### src/rtl/pll_lock_monitor.sv
// ============================================================================
// Module   : pll_lock_monitor
// Brief    : Measures clockp cycles per osc period and validates PLL lock.
// Revision : 1.0
// ============================================================================
`default_nettype none

module pll_lock_monitor #(
  parameter int CNT_W    = 8,
  parameter int TOL      = 1,
  parameter int LOCK_CNT = 16
) (
  input  logic             clockp,
  input  logic             reset,
  input  logic             enable,
  input  logic             osc,
  input  logic [4:0]       div,
  output logic [CNT_W-1:0] period_cnt,
  output logic             meas_valid,
  output logic [CNT_W-1:0] min_cnt,
  output logic [CNT_W-1:0] max_cnt,
  output logic             ovf,
  output logic             locked
);

  localparam int               RUN_W      = $clog2(LOCK_CNT + 1);
  localparam logic [CNT_W-1:0] C_CNT_MAX  = '1;
  localparam logic [CNT_W:0]   C_TOL      = (CNT_W + 1)'(TOL);
  localparam logic [RUN_W-1:0] C_RUN_LAST = RUN_W'(LOCK_CNT - 1);
  localparam logic [RUN_W-1:0] C_RUN_FULL = RUN_W'(LOCK_CNT);

  typedef enum logic [1:0] {
    S_IDLE   = 2'd0,
    S_ARM    = 2'd1,
    S_TRACK  = 2'd2,
    S_LOCKED = 2'd3
  } state_t;

  state_t             r_state;
  state_t             w_state_nxt;
  logic               r_sync1;
  logic               r_sync2;
  logic               r_edge;
  logic [4:0]         r_div;
  logic [CNT_W-1:0]   r_cnt;
  logic               r_sat;
  logic [RUN_W-1:0]   r_run;
  logic [RUN_W-1:0]   w_run_nxt;
  logic               w_locked_nxt;
  logic               w_osc_rise;
  logic               w_div_chg;
  logic               w_active;
  logic               w_meas;
  logic               w_arm_hit;
  logic signed [CNT_W:0] w_diff;
  logic [CNT_W:0]     w_absd;
  logic               w_good;

  assign w_osc_rise = r_sync2 & ~r_edge;
  assign w_active   = enable & ((r_state == S_TRACK) | (r_state == S_LOCKED));
  assign w_div_chg  = w_active & (div != r_div);
  assign w_meas     = w_active & w_osc_rise;
  assign w_arm_hit  = enable & (r_state == S_ARM) & w_osc_rise;

  // Signed distance of the count from the expected ratio; div is zero-extended.
  assign w_diff = $signed({1'b0, r_cnt}) - $signed({{(CNT_W - 4){1'b0}}, r_div});
  assign w_absd = w_diff[CNT_W] ? $unsigned(-w_diff) : $unsigned(w_diff);
  assign w_good = ~r_sat & (w_absd <= C_TOL);

  always_comb begin
    w_state_nxt  = r_state;
    w_run_nxt    = r_run;
    w_locked_nxt = locked;
    if (!enable) begin
      w_state_nxt  = S_IDLE;
      w_locked_nxt = 1'b0;
    end else begin
      case (r_state)
        S_IDLE: begin
          w_state_nxt  = S_ARM;
          w_locked_nxt = 1'b0;
        end
        S_ARM: begin
          w_locked_nxt = 1'b0;
          if (w_osc_rise) begin
            w_state_nxt = S_TRACK;
            w_run_nxt   = '0;
          end
        end
        S_TRACK: begin
          w_locked_nxt = 1'b0;
          if (w_div_chg) begin
            w_run_nxt = '0;
          end else if (w_meas) begin
            if (!w_good) begin
              w_run_nxt = '0;
            end else begin
              w_run_nxt = r_run + 1'b1;
              if (r_run == C_RUN_LAST) begin
                w_state_nxt = S_LOCKED;
              end
            end
          end
        end
        S_LOCKED: begin
          w_locked_nxt = 1'b1;
          if (w_div_chg || (w_meas && !w_good)) begin
            w_state_nxt  = S_TRACK;
            w_run_nxt    = '0;
            w_locked_nxt = 1'b0;
          end else if (w_meas && (r_run != C_RUN_FULL)) begin
            w_run_nxt = r_run + 1'b1;
          end
        end
        default: begin
          w_state_nxt  = S_IDLE;
          w_locked_nxt = 1'b0;
        end
      endcase
    end
  end

  always_ff @(posedge clockp) begin
    if (reset) begin
      r_state <= S_IDLE;
      r_run   <= '0;
      locked  <= 1'b0;
    end else begin
      r_state <= w_state_nxt;
      r_run   <= w_run_nxt;
      locked  <= w_locked_nxt;
    end
  end

  always_ff @(posedge clockp) begin
    if (reset) begin
      r_sync1    <= 1'b0;
      r_sync2    <= 1'b0;
      r_edge     <= 1'b0;
      r_div      <= '0;
      r_cnt      <= '0;
      r_sat      <= 1'b0;
      period_cnt <= '0;
      meas_valid <= 1'b0;
      min_cnt    <= '1;
      max_cnt    <= '0;
      ovf        <= 1'b0;
    end else begin
      r_sync1    <= osc;
      r_sync2    <= r_sync1;
      r_edge     <= r_sync2;
      r_div      <= div;
      meas_valid <= w_meas;

      if (r_state == S_IDLE) begin
        r_cnt <= '0;
        r_sat <= 1'b0;
      end else if (w_osc_rise) begin
        r_cnt <= CNT_W'(1);
        r_sat <= 1'b0;
      end else if (r_cnt == C_CNT_MAX) begin
        r_sat <= 1'b1;
      end else begin
        r_cnt <= r_cnt + 1'b1;
      end

      if (w_arm_hit) begin
        min_cnt <= '1;
        max_cnt <= '0;
      end

      // Saturated counts still feed min/max so a stalled osc is visible.
      if (w_meas) begin
        period_cnt <= r_cnt;
        ovf        <= r_sat;
        if (r_cnt < min_cnt) begin
          min_cnt <= r_cnt;
        end
        if (r_cnt > max_cnt) begin
          max_cnt <= r_cnt;
        end
      end
    end
  end

endmodule

`default_nettype wire

### config.mk
export PLATFORM = ihp-sg13g2
export DESIGN_NAME = pll_lock_monitor
export DESIGN_NICKNAME = d
export VERILOG_FILES = /design/src/rtl/pll_lock_monitor.sv
export SDC_FILE = /design/constraint.sdc
export NUM_CORES = 1
export LEC_CHECK = 0
export ABC_AREA = 1
export ABC_CLOCK_PERIOD_IN_PS = 3400
export BUFFER_PORTS_ARGS = -buffer_cell sg13g2_buf_2
export CORE_MARGIN = 17
export CORE_UTILIZATION = 40
export CTS_CLUSTER_DIAMETER = 40
export DETAILED_ROUTE_END_ITERATION = 10
export GPL_TIMING_DRIVEN = 0
export MAX_ROUTING_LAYER = Metal4
export SYNTH_ARGS = -nofsm -noshare
export SYNTH_HDL_FRONTEND = slang
export SYNTH_SLANG_ARGS = --single-unit
### constraint.sdc
create_clock -name clockp -period 3.4 [get_ports clockp]
set_clock_uncertainty 0.1 [all_clocks]
set_input_delay 0.51 -clock clockp [delete_from_list [all_inputs] [get_ports clockp]]
set_output_delay 0.51 -clock clockp [all_outputs]
set_load 0.02 [all_outputs]
Yosys cells after proc, flatten, opt, wreduce, memory -nomap -nowiden
Index checks and enable logic that the tools add are counted.

Input bits: 9. Bits in registers: 51. Output and inout port bits: 27.

$add $sub $neg: 4. Equality and inequality tests: 16. Bitwise operators: 11. Reduce and logical (&&, ||, !) cells: 12. $lt $le $gt $ge: 3. Mux-type cells: 25.

Operator list (number): two-way mux 8 bit (6); two-way mux 5 bit (6); one-hot mux 5 bit (3 select lines) (1); two-way mux 2 bit (6); inequality test 2 bit, second input constant (5); <= comparator 9 x 1 -> 1 bit, second input constant (1); two-way mux 9 bit (1); negator 9 bit (1); subtractor 8 x 5 -> 9 bit (1); adder 8 x 1 -> 8 bit, second input constant (1); == test 8 bit, second input constant (1); greater-than comparator 8 bit (1); less-than comparator 8 bit (1); one-hot mux 2 bit (4 select lines) (1); AND 1 bit (7); AND reduction 6 bit (1); OR reduction 3 bit (2); adder 5 x 1 -> 5 bit, second input constant (1); == test 5 x 4 -> 1 bit, second input constant (1); inequality test 5 bit (1); inequality test 5 bit, second input constant (1); AND reduction 5 bit (1); == test 2 bit, second input constant (2); inequality test 2 x 1 -> 1 bit, second input constant (2); 13 further kinds (19).

Longest topological paths before layout
Gate-level depths: netlist of the first run.

Depth after elaboration: 10. Gate-level depth with buffers: 19. Gate-level depth less buffers: 19.

Worst setup path before layout of the first run
Ideal clock, no wire load.

Path kind: flip-flop to flip-flop. From: register r_cnt[2]. To: register r_run[0]. Slack: 1861 ps. Path buffers: 1. Clock period less this slack: 1539 ps. Arrival time: 1320 ps. Stages on the path, launching flop included: 17. Path through: dfrbpq_1 > buf_8 > xnor2_1 > nor2b_2 > nor2b_2 > xnor2_1 > nand2b_1 > nand2_1 > nand2_2 > nor2_2 > nand3_1 > nand2_2 > nand3_1 > nand2_2 > nand2_1 > nand2_1 > nor2_1.

Cells in the longest elaborated chain, start to end: 10. Elaborated cells between the ends (all ways): 15.

RTL lines: start, declared (RTL line 45) `logic [CNT_W-1:0] r_cnt;`; start signal, assigned (RTL line 164) `r_cnt <= r_cnt + 1'b1;`; subtractor 8 x 5 -> 9 bit * (RTL line 66) `assign w_diff = $signed({1'b0, r_cnt}) - $signed({{(CNT_W - 4){1'b0}}, r_div});`; negator 9 bit (RTL line 67) `assign w_absd = w_diff[CNT_W] ? $unsigned(-w_diff) : $unsigned(w_diff);`; two-way mux 9 bit * (RTL line 67); <= comparator 9 x 1 -> 1 bit * (RTL line 68) `assign w_good = ~r_sat & (w_absd <= C_TOL);`; AND 1 bit * (RTL line 68); logical NOT 1 bit (RTL line 107) `if (w_div_chg || (w_meas && !w_good)) begin`; logical AND 1 bit (RTL line 107); logical OR 1 bit (RTL line 107); inequality test 3 x 1 -> 1 bit (no source line) / two-way mux 5 bit (equally long branches); AND reduction 5 bit (no source line) / one-hot mux 5 bit (3 select lines) (equally long branches); end signal, assigned (RTL line 130) `r_run <= w_run_nxt;`; end, declared (RTL line 47) `logic [RUN_W-1:0] r_run;`.

Every way passes the cells marked *; elsewhere a longest branch is shown, timed or not. The select of a mux whose other input is x is not followed. A chain may end at the register's enable or synchronous reset.

Worst setup path after layout of the first run
From: register r_cnt[0]. To: register r_run[1].

The elaborated chain is that of the path after synthesis.

==> results.json, run 1 <==
{
  "grtUsageTotal_pct": 8.647,
  "synth-seq-area-share_pct": 49.46,
  "powerDensity_nw_per_um2": 184.5,
  "cts_resized": 0,
  "max_freq_mhz": 512.5,
  "htreeDepth": 3,
  "p_sw_share_pct": 15.69,
  "grt_max_degree": 9,
  "setup_viol": 0,
  "p_sw_uw": 172.3,
  "yosys.area_share.simple_pct": 25.40,
  "worstPathCellList": "inv_4 > nand2_1 > a21oi_2 > nor2b_2 > nor2b_2 > nand2_2 > nand3_1 > nand2_2 > nand2_1 > nand2_1 > nor2_2 > nand3_1 > nand2_2 > nand3_1 > nand2_2 > buf_1 > nand2_1 > nand2_1 > nor2_1",
  "drt_iter0_markers": 166,
  "min_path_cells": 1,
  "place_area_um2": 5795,
  "start_kind": "flop",
  "worstPathArrival_ns": 1.97,
  "mostFrequentLayoutCells": "nand2_1 (59), dfrbpq_1 (51), tiehi (51)",
  "worst-path-max-fanout": 8,
  "fp.dieW_um": 146.4,
  "drc": 0,
  "max_stage_delay_ns": 0.27,
  "ys_types": 28,
  "fin_area_um2": 5953,
  "synth_seq_cells": 51,
  "final_util_pct": 48.56,
  "cts_buffer_depth": 2,
  "post-route-period-util_pct": 57.39,
  "grt_pass1_wl_um": 15170,
  "synth_comb_area_leader": "simple AND/OR/NAND/NOR gates",
  "start_util_pct": 41.20,
  "finalHoldViolations": 0,
  "antenna_found_initial": 0,
  "postCtsSetupBuffers": 0,
  "worstSetupPathType": "reg -> reg",
  "syn-cell-area_um2": 5051,
  "cts_buffers": 9,
  "overflow": 0,
  "clk_pin_slew_ns": 0.05,
  "tightest_slew_ns": 0.2325,
  "diodes": 0,
  "place_congestion": 0.5949,
  "yosys_most_used_dff": "dfrbpq_1",
  "cp-end-kind": "flop",
  "clkPwrFrac_pct": 21.4,
  "clk_latency_ns": 0.24,
  "tap_cells": 0,
  "synth-xor-area-share_pct": 3.736,
  "power.internal_uw": 925.5,
  "critPathBufInv": 2,
  "final_max_slew_viol_count": 0,
  "pin_count": 36,
  "status": "complete, no violations",
  "drt_pass1_iterations": 6,
  "vias": 2438,
  "cp_common_cell": "nand2_1",
  "routed_wl_um": 9192,
  "cap_violations": 0,
  "hp-class": "reg -> reg",
  "holdWs_ns": 0.1618,
  "final_common_cell": "nand2_1",
  "clock-root-buffer": "buf_4",
  "portBuffers": 34,
  "yosysWarningCount": 1,
  "fin_crit_ns": 1.951,
  "setup_tns_ns": 0,
  "synthCells": 352,
  "placementRows": 29,
  "p_comb_share_pct": 5.3,
  "dp_hpwl_um": 7207,
  "viasPerCell": 5.300,
  "syn_to_final_growth_pct": 17.85,
  "synth_mux_area_share_pct": 0,
  "syn_area_per_cell_um2": 14.35,
  "drt.antenna.violating_nets": 0,
  "max-slew-margin-rel_pct": 90.73,
  "postCtsHoldBufs": 0,
  "cp_slowest_cell": "dfrbpq_1",
  "drv_fanout": 0,
  "core_area_um2": 12260,
  "p_leak_nw": 411.0,
  "cts.sinks": 51,
  "die_area_um2": 21430,
  "wl_per_cell_um": 19.98,
  "fin_nets": 466,
  "final-instance-count-excl-fill": 460,
  "die_h_um": 146.4,
  "reg2reg_depth": 19,
  "max-vdd-ir-drop_mv": 2.052,
  "required_ns": 3.42,
  "grt_pass1_vias": 2502,
  "synth_compound_area_share_pct": 13.93,
  "critPathTopFamily": "simple AND/OR/NAND/NOR gates",
  "dp.cells": 446,
  "grt_setup_unrepaired": "false",
  "seq_power_share_pct": 73.3,
  "worst-path-stages": 19,
  "drive_gt1_share_pct": 13.26,
  "cts_tree": "built"
}
-- Yosys cell counts (2+ instances only) --
library cell | instances | area (µm²)
a22oi_1 | 10 | 108.5
nor2b_2 | 2 | 25.40
xor2_1 | 2 | 29.03
inv_1 | 45 | 244.9
inv_4 | 2 | 21.77
nor2_2 | 3 | 32.66
o21ai_1 | 31 | 281.2
xnor2_1 | 11 | 159.7
nor3_1 | 13 | 117.9
nand2b_1 | 5 | 45.36
a21oi_1 | 30 | 272.2
buf_1 | 6 | 43.55
buf_4 | 2 | 29.03
nand2_1 | 59 | 428.2
nor2_1 | 33 | 239.5
nand3_1 | 23 | 208.7
nor2b_1 | 9 | 81.65
dfrbpq_1 | 51 | 2498
nand2_2 | 6 | 65.32
-- flip-flops by register name, indices dropped and copies added, names as in the netlist, 2 cells and up --
name	cells
max_cnt	8
min_cnt	8
period_cnt	8
r_cnt	8
r_div	5
r_run	5
r_state	2
-- path summary, 6_finish.rpt --
kind / to / slack, ns / start
setup reg to reg: r_run[1] / 1.45 / r_cnt[0]
hold / removal: r_sync2 / 0.16 / r_sync1
setup / recovery: r_run[1] / 1.45 / r_cnt[0]
hold reg to reg: r_sync2 / 0.16 / r_sync1
-- metrics by stage --
stage / setup WS, ns / total power, mW
3_5_place_dp: 1.471 / 0.8740
4_1_cts: 1.441 / 1.107
3_3_place_gp: 1.453 / 0.8722
2_1_floorplan: 1.861 / 0.8598
6_report: 1.449 / 1.098
5_1_grt: 1.231 / 1.139
-- routing by layer --
layer	routed length (µm)	track usage, %	part of all wire, %	vias up
Metal5	0	-	0	-
Metal4	270	0.1291	2.9	0
Metal3	4265	10.24	46	62
Metal2	4655	15.07	51	1029
Metal1	-	-	-	1347
-- power groups by stage --
stage	clock network [mW]	logic [mW]	registers, mW
4_1_cts	0.245	0.0578	0.805
3_5_place_dp	0	0.0577	0.816
6_report	0.235	0.0583	0.805
3_3_place_gp	0	0.0560	0.816
2_1_floorplan	0	0.0445	0.815
5_1_grt	0.269	0.0666	0.804
-- final cells by class --
| cell class | instances | area, µm² |
|---|---|---|
| Sequential cell | 51 | 2498 |
| Multi-Input combinational cell | 243 | 2175 |
| Inverter | 48 | 274.0 |
| Tie cell | 51 | 370.1 |
| Clock inverter | 5 | 27.22 |
| Timing Repair Buffer | 44 | 381.0 |
| Buffer | 9 | 96.16 |
| Fill cell | 758 | 6307 |
| Clock buffer | 9 | 130.6 |
-- logic make-up (layout without fill, tap and decap cells) --
logic type,count (synthesis),count (layout)
xor+xnor,13,13
buf+inv,57,115
compound gates,74,74
flops,51,51
simple gates,156,156
other cells,1,51
Power figures use the tool's default switching activity.
==> inputs of run 2 (changes only) <==
--- a/config.mk
+++ b/config.mk
@@ -6,7 +6,7 @@
 export NUM_CORES = 1
 export LEC_CHECK = 0
 export ABC_AREA = 1
-export ABC_CLOCK_PERIOD_IN_PS = 3400
+export ABC_CLOCK_PERIOD_IN_PS = 2000
 export BUFFER_PORTS_ARGS = -buffer_cell sg13g2_buf_2
 export CORE_MARGIN = 17
 export CORE_UTILIZATION = 40
==> constraint.sdc (replaced) <==
create_clock -name clockp -period 2 [get_ports clockp]
set_clock_uncertainty 0.1 [all_clocks]
set_input_delay 0.3 -clock clockp [delete_from_list [all_inputs] [get_ports clockp]]
set_output_delay 0.3 -clock clockp [all_outputs]
set_load 0.02 [all_outputs]
==> results.json, run 2 (synthesized netlist as in run 1, its figures left out) <==
{
  "max-slew-margin-rel_pct": 90.50,
  "place_congestion": 0.5949,
  "pin_count": 36,
  "clk_pin_slew_ns": 0.05,
  "grt_pass1_vias": 2502,
  "final_max_slew_viol_count": 0,
  "worstPathArrival_ns": 1.82,
  "fin_ws_ns": 0.1987,
  "num-fill-cells": 763,
  "final_common_cell": "nand2_1",
  "die_h_um": 146.4,
  "syn_to_final_growth_pct": 18.71,
  "dp_hpwl_um": 7207,
  "setup_tns_ns": 0,
  "core_area_um2": 12260,
  "grt_pass1_wl_um": 15170,
  "required_ns": 2.02,
  "routed_wl_um": 9223,
  "drt_pass1_iterations": 4,
  "placementRows": 29,
  "vias": 2446,
  "top_layer_used": "Metal4",
  "cts_buffer_depth": 2,
  "worstPathCellList": "buf_8 > xnor2_1 > nor2b_2 > nor2b_2 > xnor2_1 > nand2b_1 > nand2_1 > nand2_2 > nor2_2 > nand3_1 > nand2_2 > nand3_1 > nand2_2 > buf_2 > nand2_1 > nand2_1 > nor2_1",
  "drive_gt1_share_pct": 13.98,
  "clock-root-buffer": "buf_4",
  "wl_per_cell_um": 19.83,
  "start_util_pct": 41.20,
  "place_area_um2": 5795,
  "mostFrequentLayoutCells": "nand2_1 (59), tiehi (51), inv_1 (50)",
  "fin_area_um2": 5997,
  "p_leak_nw": 407.5,
  "antenna_found_initial": 0,
  "cap_violations": 0,
  "cp_slowest_cell": "dfrbpq_1",
  "worst-path-max-fanout": 8,
  "grt_max_degree": 9,
  "pre_cts_ws_ns": 0.07123,
  "metal3_length_um": 4237,
  "cp-end-kind": "flop",
  "powerDensity_nw_per_um2": 312.2,
  "tightest_slew_ns": 0.2381,
  "tap_cells": 0,
  "diodes": 0,
  "die_area_um2": 21430,
  "drc": 0,
  "setup_viol": 0,
  "start_kind": "flop",
  "grtUsageTotal_pct": 8.647,
  "max_freq_mhz": 555.2,
  "portBuffers": 34,
  "drv_fanout": 0,
  "fin_crit_ns": 1.801,
  "critPathBufInv": 2,
  "hp-class": "in -> reg",
  "htreeDepth": 3,
  "fin_nets": 471,
  "viasPerCell": 5.260,
  "clk_latency_ns": 0.24,
  "max-vdd-ir-drop_mv": 3.136,
  "drt_iter0_markers": 133,
  "worstSetupPathType": "reg -> reg",
  "metal2Wirelength_um": 4720,
  "cts.sinks": 51,
  "critPathTopFamily": "simple AND/OR/NAND/NOR gates",
  "overflow": 0,
  "status": "complete, no violations",
  "drt.antenna.violating_nets": 0,
  "max_stage_delay_ns": 0.19,
  "dr_wl_metal4_um": 265,
  "fp.dieW_um": 146.4,
  "grt_setup_unrepaired": "false",
  "finalHoldViolations": 0,
  "cts_buffers": 9,
  "cts_tree": "built",
  "post-route-period-util_pct": 90.07
}
-- run 2: cell count changes in the layout (fill, tap and decap cells not counted) --
cell and delta:
buf_2 +1, dfrbpq_2 +3, dfrbpq_1 -3, buf_1 +4
-- run 2: where the power goes --
| part | switching (mW) | internal, mW | total, mW |
|---|---|---|---|
| clock network | 0.227 | 0.174 | 0.401 |
| logic | 0.0631 | 0.0398 | 0.103 |
| registers | 0.00524 | 1.36 | 1.37 |
| total | 0.295 | 1.58 | 1.87 |
-- run 2: layout make-up --
| cell class | count | area [µm²] | share of cell area (%) |
|---|---|---|---|
| clock inverter | 5 | 27.22 | 0.4539 |
| tie | 51 | 370.1 | 6.172 |
| buffer | 9 | 96.16 | 1.604 |
| timing repair buffer | 49 | 419.1 | 6.989 |
| multi-input combinational | 243 | 2175 | 36.28 |
| clock buffer | 9 | 130.6 | 2.179 |
| inverter | 48 | 274.0 | 4.569 |
| sequential | 51 | 2504 | 41.75 |
-- run 2: worst register-to-register path: stages (launching register included) --
cell      delay, ns
dfrbpq_1       0.19
buf_8          0.09
xnor2_1        0.12
nor2b_2        0.14
nor2b_2        0.05
xnor2_1        0.13
nand2b_1       0.11
nand2_1        0.05
nand2_2        0.05
nor2_2         0.04
nand3_1        0.14
nand2_2        0.06
nand3_1        0.09
nand2_2        0.06
buf_2          0.12
nand2_1        0.06
nand2_1        0.04
nor2_1         0.04
-- run 2: stage by stage --
stage	hold WS, ns	power, mW	utilization, %	cells
6_report	0.1132	1.872	48.91	465
5_1_grt	0.08338	1.941	48.91	465
4_1_cts	0.1004	1.882	48.56	460
3_5_place_dp	0.1519	1.486	47.27	446
3_3_place_gp	0.1482	1.483	46.68	436
2_1_floorplan	0.1464	1.462	-	402
-- run 2: what timing repair did --
item,CTS,global route
setup buffers,0,5
hold buffers,0,0
setup endpoints to repair,0,6
endpoints found under the hold margin,0,0
gates resized for setup,0,4
-- run 2: layer usage --
metal,track usage (%),up-vias
Metal1,-,1359
Metal3,10.24,53
Metal2,15.07,1034
Metal5,-,-
Metal4,0.1291,0
-- run 2: final timing paths --
path / slack, ns / from / depth (start not counted) / end
worst min register to register: 0.16 / r_sync1 / 1 / r_sync2
worst max register to register: 0.20 / r_cnt[2] / 17 / r_run[1]
worst max-delay path: 0.20 / r_cnt[2] / 17 / r_run[1]
worst min-delay path: 0.11 / osc / 2 / r_sync1
==> inputs of run 3 (changes only) <==
--- a/config.mk
+++ b/config.mk
@@ -9,11 +9,12 @@
 export ABC_CLOCK_PERIOD_IN_PS = 2000
 export BUFFER_PORTS_ARGS = -buffer_cell sg13g2_buf_2
 export CORE_MARGIN = 17
-export CORE_UTILIZATION = 40
+export CORE_UTILIZATION = 58
 export CTS_CLUSTER_DIAMETER = 40
 export DETAILED_ROUTE_END_ITERATION = 10
 export GPL_TIMING_DRIVEN = 0
 export MAX_ROUTING_LAYER = Metal4
+export PLACE_DENSITY = 0.93
 export SYNTH_ARGS = -nofsm -noshare
 export SYNTH_HDL_FRONTEND = slang
 export SYNTH_SLANG_ARGS = --single-unit
==> results.json, run 3 (synthesized netlist as in run 1, its figures left out) <==
{
  "drt.antenna.violating_nets": 0,
  "drt_pass1_iterations": 4,
  "diodes": 0,
  "start_util_pct": 60.10,
  "max-vdd-ir-drop_mv": 3.765,
  "power_mw": 1.864,
  "regArea_um2": 2502,
  "cts_buffers": 9,
  "dp_hpwl_um": 7400,
  "clk_latency_ns": 0.23,
  "placementRows": 24,
  "clock-root-buffer": "buf_4",
  "drv_fanout": 0,
  "mostFrequentLayoutCells": "nand2_1 (59), tiehi (51), inv_1 (50)",
  "finalHoldViolations": 0,
  "wl_per_cell_um": 20.25,
  "cts_buffer_depth": 2,
  "portBuffers": 34,
  "final_common_cell": "nand2_1",
  "drc": 0,
  "routed_wl_um": 9334,
  "cts_tree": "built",
  "antenna_found_initial": 0,
  "cp-end-kind": "flop",
  "worstPathArrival_ns": 1.87,
  "status": "complete, no violations",
  "multi_input_area_um2": 2175,
  "max_freq_mhz": 540.4,
  "metal4_usage_pct": 0,
  "grt_use_metal3_pct": 12.09,
  "viasPerCell": 5.523,
  "startpoint": "r_cnt[0]",
  "grt_setup_unrepaired": "false",
  "vias": 2546,
  "power.internal_mw": 1.575,
  "grt_pass1_vias": 2551,
  "num-fill-cells": 412,
  "final_max_slew_viol_count": 0,
  "clk_pin_slew_ns": 0.05,
  "p_sw_uw": 289.2,
  "core_area_um2": 8404,
  "cap_violations": 0,
  "post-route-period-util_pct": 92.53,
  "powerDensity_nw_per_um2": 312.5,
  "cts.sinks": 51,
  "pre_cts_ws_ns": 0.05444,
  "worstSetupPathType": "reg -> reg",
  "seq_power_share_pct": 73.5,
  "grt_pass1_wl_um": 15290,
  "drive_gt1_share_pct": 13.88,
  "tap_cells": 0,
  "p_sw_share_pct": 15.51,
  "p_leak_nw": 177.9,
  "worstHoldStart": "osc",
  "setup_tns_ns": 0,
  "max-slew-margin-rel_pct": 90.69,
  "p_comb_share_pct": 5.5,
  "fp.dieW_um": 127.3,
  "fin_ws_ns": 0.1494,
  "pin_count": 36,
  "grtUsageTotal_pct": 11.59,
  "setup_viol": 0,
  "htreeDepth": 3,
  "die_area_um2": 16210,
  "clkPwrFrac_pct": 21.0,
  "reg2reg_from": "r_cnt[0]",
  "grt_use_metal2_pct": 22.53,
  "hp-class": "in -> reg",
  "grt_max_degree": 9,
  "start_kind": "flop",
  "syn_to_final_growth_pct": 18.10,
  "overflow": 0,
  "fin_nets": 467,
  "place_congestion": 0.5982,
  "busiest_layer": "Metal2",
  "fin_crit_ns": 1.851,
  "die_h_um": 127.3,
  "tightest_slew_ns": 0.2334,
  "required_ns": 2.02,
  "drt_iter0_markers": 144,
  "worst-path-max-fanout": 8,
  "postCtsHoldBufs": 0,
  "holdWs_ns": 0.1208
}
==> run 3: routing by layer <==
| layer | routed length, µm | vias up |
|---|---|---|
| Metal2 | 5151 | 1124 |
| Metal5 | 0 | - |
| Metal1 | - | 1347 |
| Metal4 | 444 | 0 |
| Metal3 | 3739 | 75 |
==> run 3: power by group through the flow <==
stage / logic (mW) / registers (mW) / clock network (mW)
detailed placement: 0.0983 / 1.39 / 0
global route: 0.116 / 1.37 / 0.441
finish: 0.103 / 1.37 / 0.392
floorplan: 0.0756 / 1.39 / 0
CTS: 0.0988 / 1.37 / 0.405
global placement: 0.0929 / 1.39 / 0
==> run 3: worst max-delay path, stage by stage, from the launching register on <==
cell,delay (ns)
dfrbpq_2,0.25
inv_4,0.07
nand2_1,0.09
a21oi_2,0.10
nor2b_2,0.05
nor2b_2,0.08
xnor2_1,0.16
nand2_1,0.08
nand2_1,0.05
nand2_1,0.06
nor2_2,0.06
nand3_1,0.14
nand2_2,0.06
nand3_1,0.09
nand2_2,0.06
buf_2,0.12
nand2_1,0.06
nand2_1,0.04
nor2_1,0.04
==> run 3: path summary, 6_finish.rpt <==
check / to / slack (ns) / cells past startpoint
max: r_run[1] / 0.15 / 18
min: r_sync1 / 0.12 / 2
max reg2reg: r_run[1] / 0.15 / 18
min reg2reg: r_sync2 / 0.16 / 1
==> run 3: stage by stage <==
step | cells | instance area (µm²) | utilization, %
floorplan | 402 | 5414 | -
global placement | 436 | 5723 | 68.09
detailed placement | 446 | 5795 | 68.96
CTS | 460 | 5953 | 70.83
global route | 461 | 5966 | 70.98
finish | 461 | 5966 | 70.98
==> run 3: timing repair <==
action,4_1_cts,5_1_grt
resized for setup,0,3
setup endpoints to repair,0,6
setup buffers,0,1
==> run 3: cell type report <==
cell class / instances / share of cell area [%]
Buffer: 9 / 1.612
Clock inverter: 5 / 0.4562
Sequential cell: 51 / 41.94
Inverter: 48 / 4.592
Timing Repair Buffer: 45 / 6.539
Clock buffer: 9 / 2.190
Multi-Input combinational cell: 243 / 36.47
Tie cell: 51 / 6.204
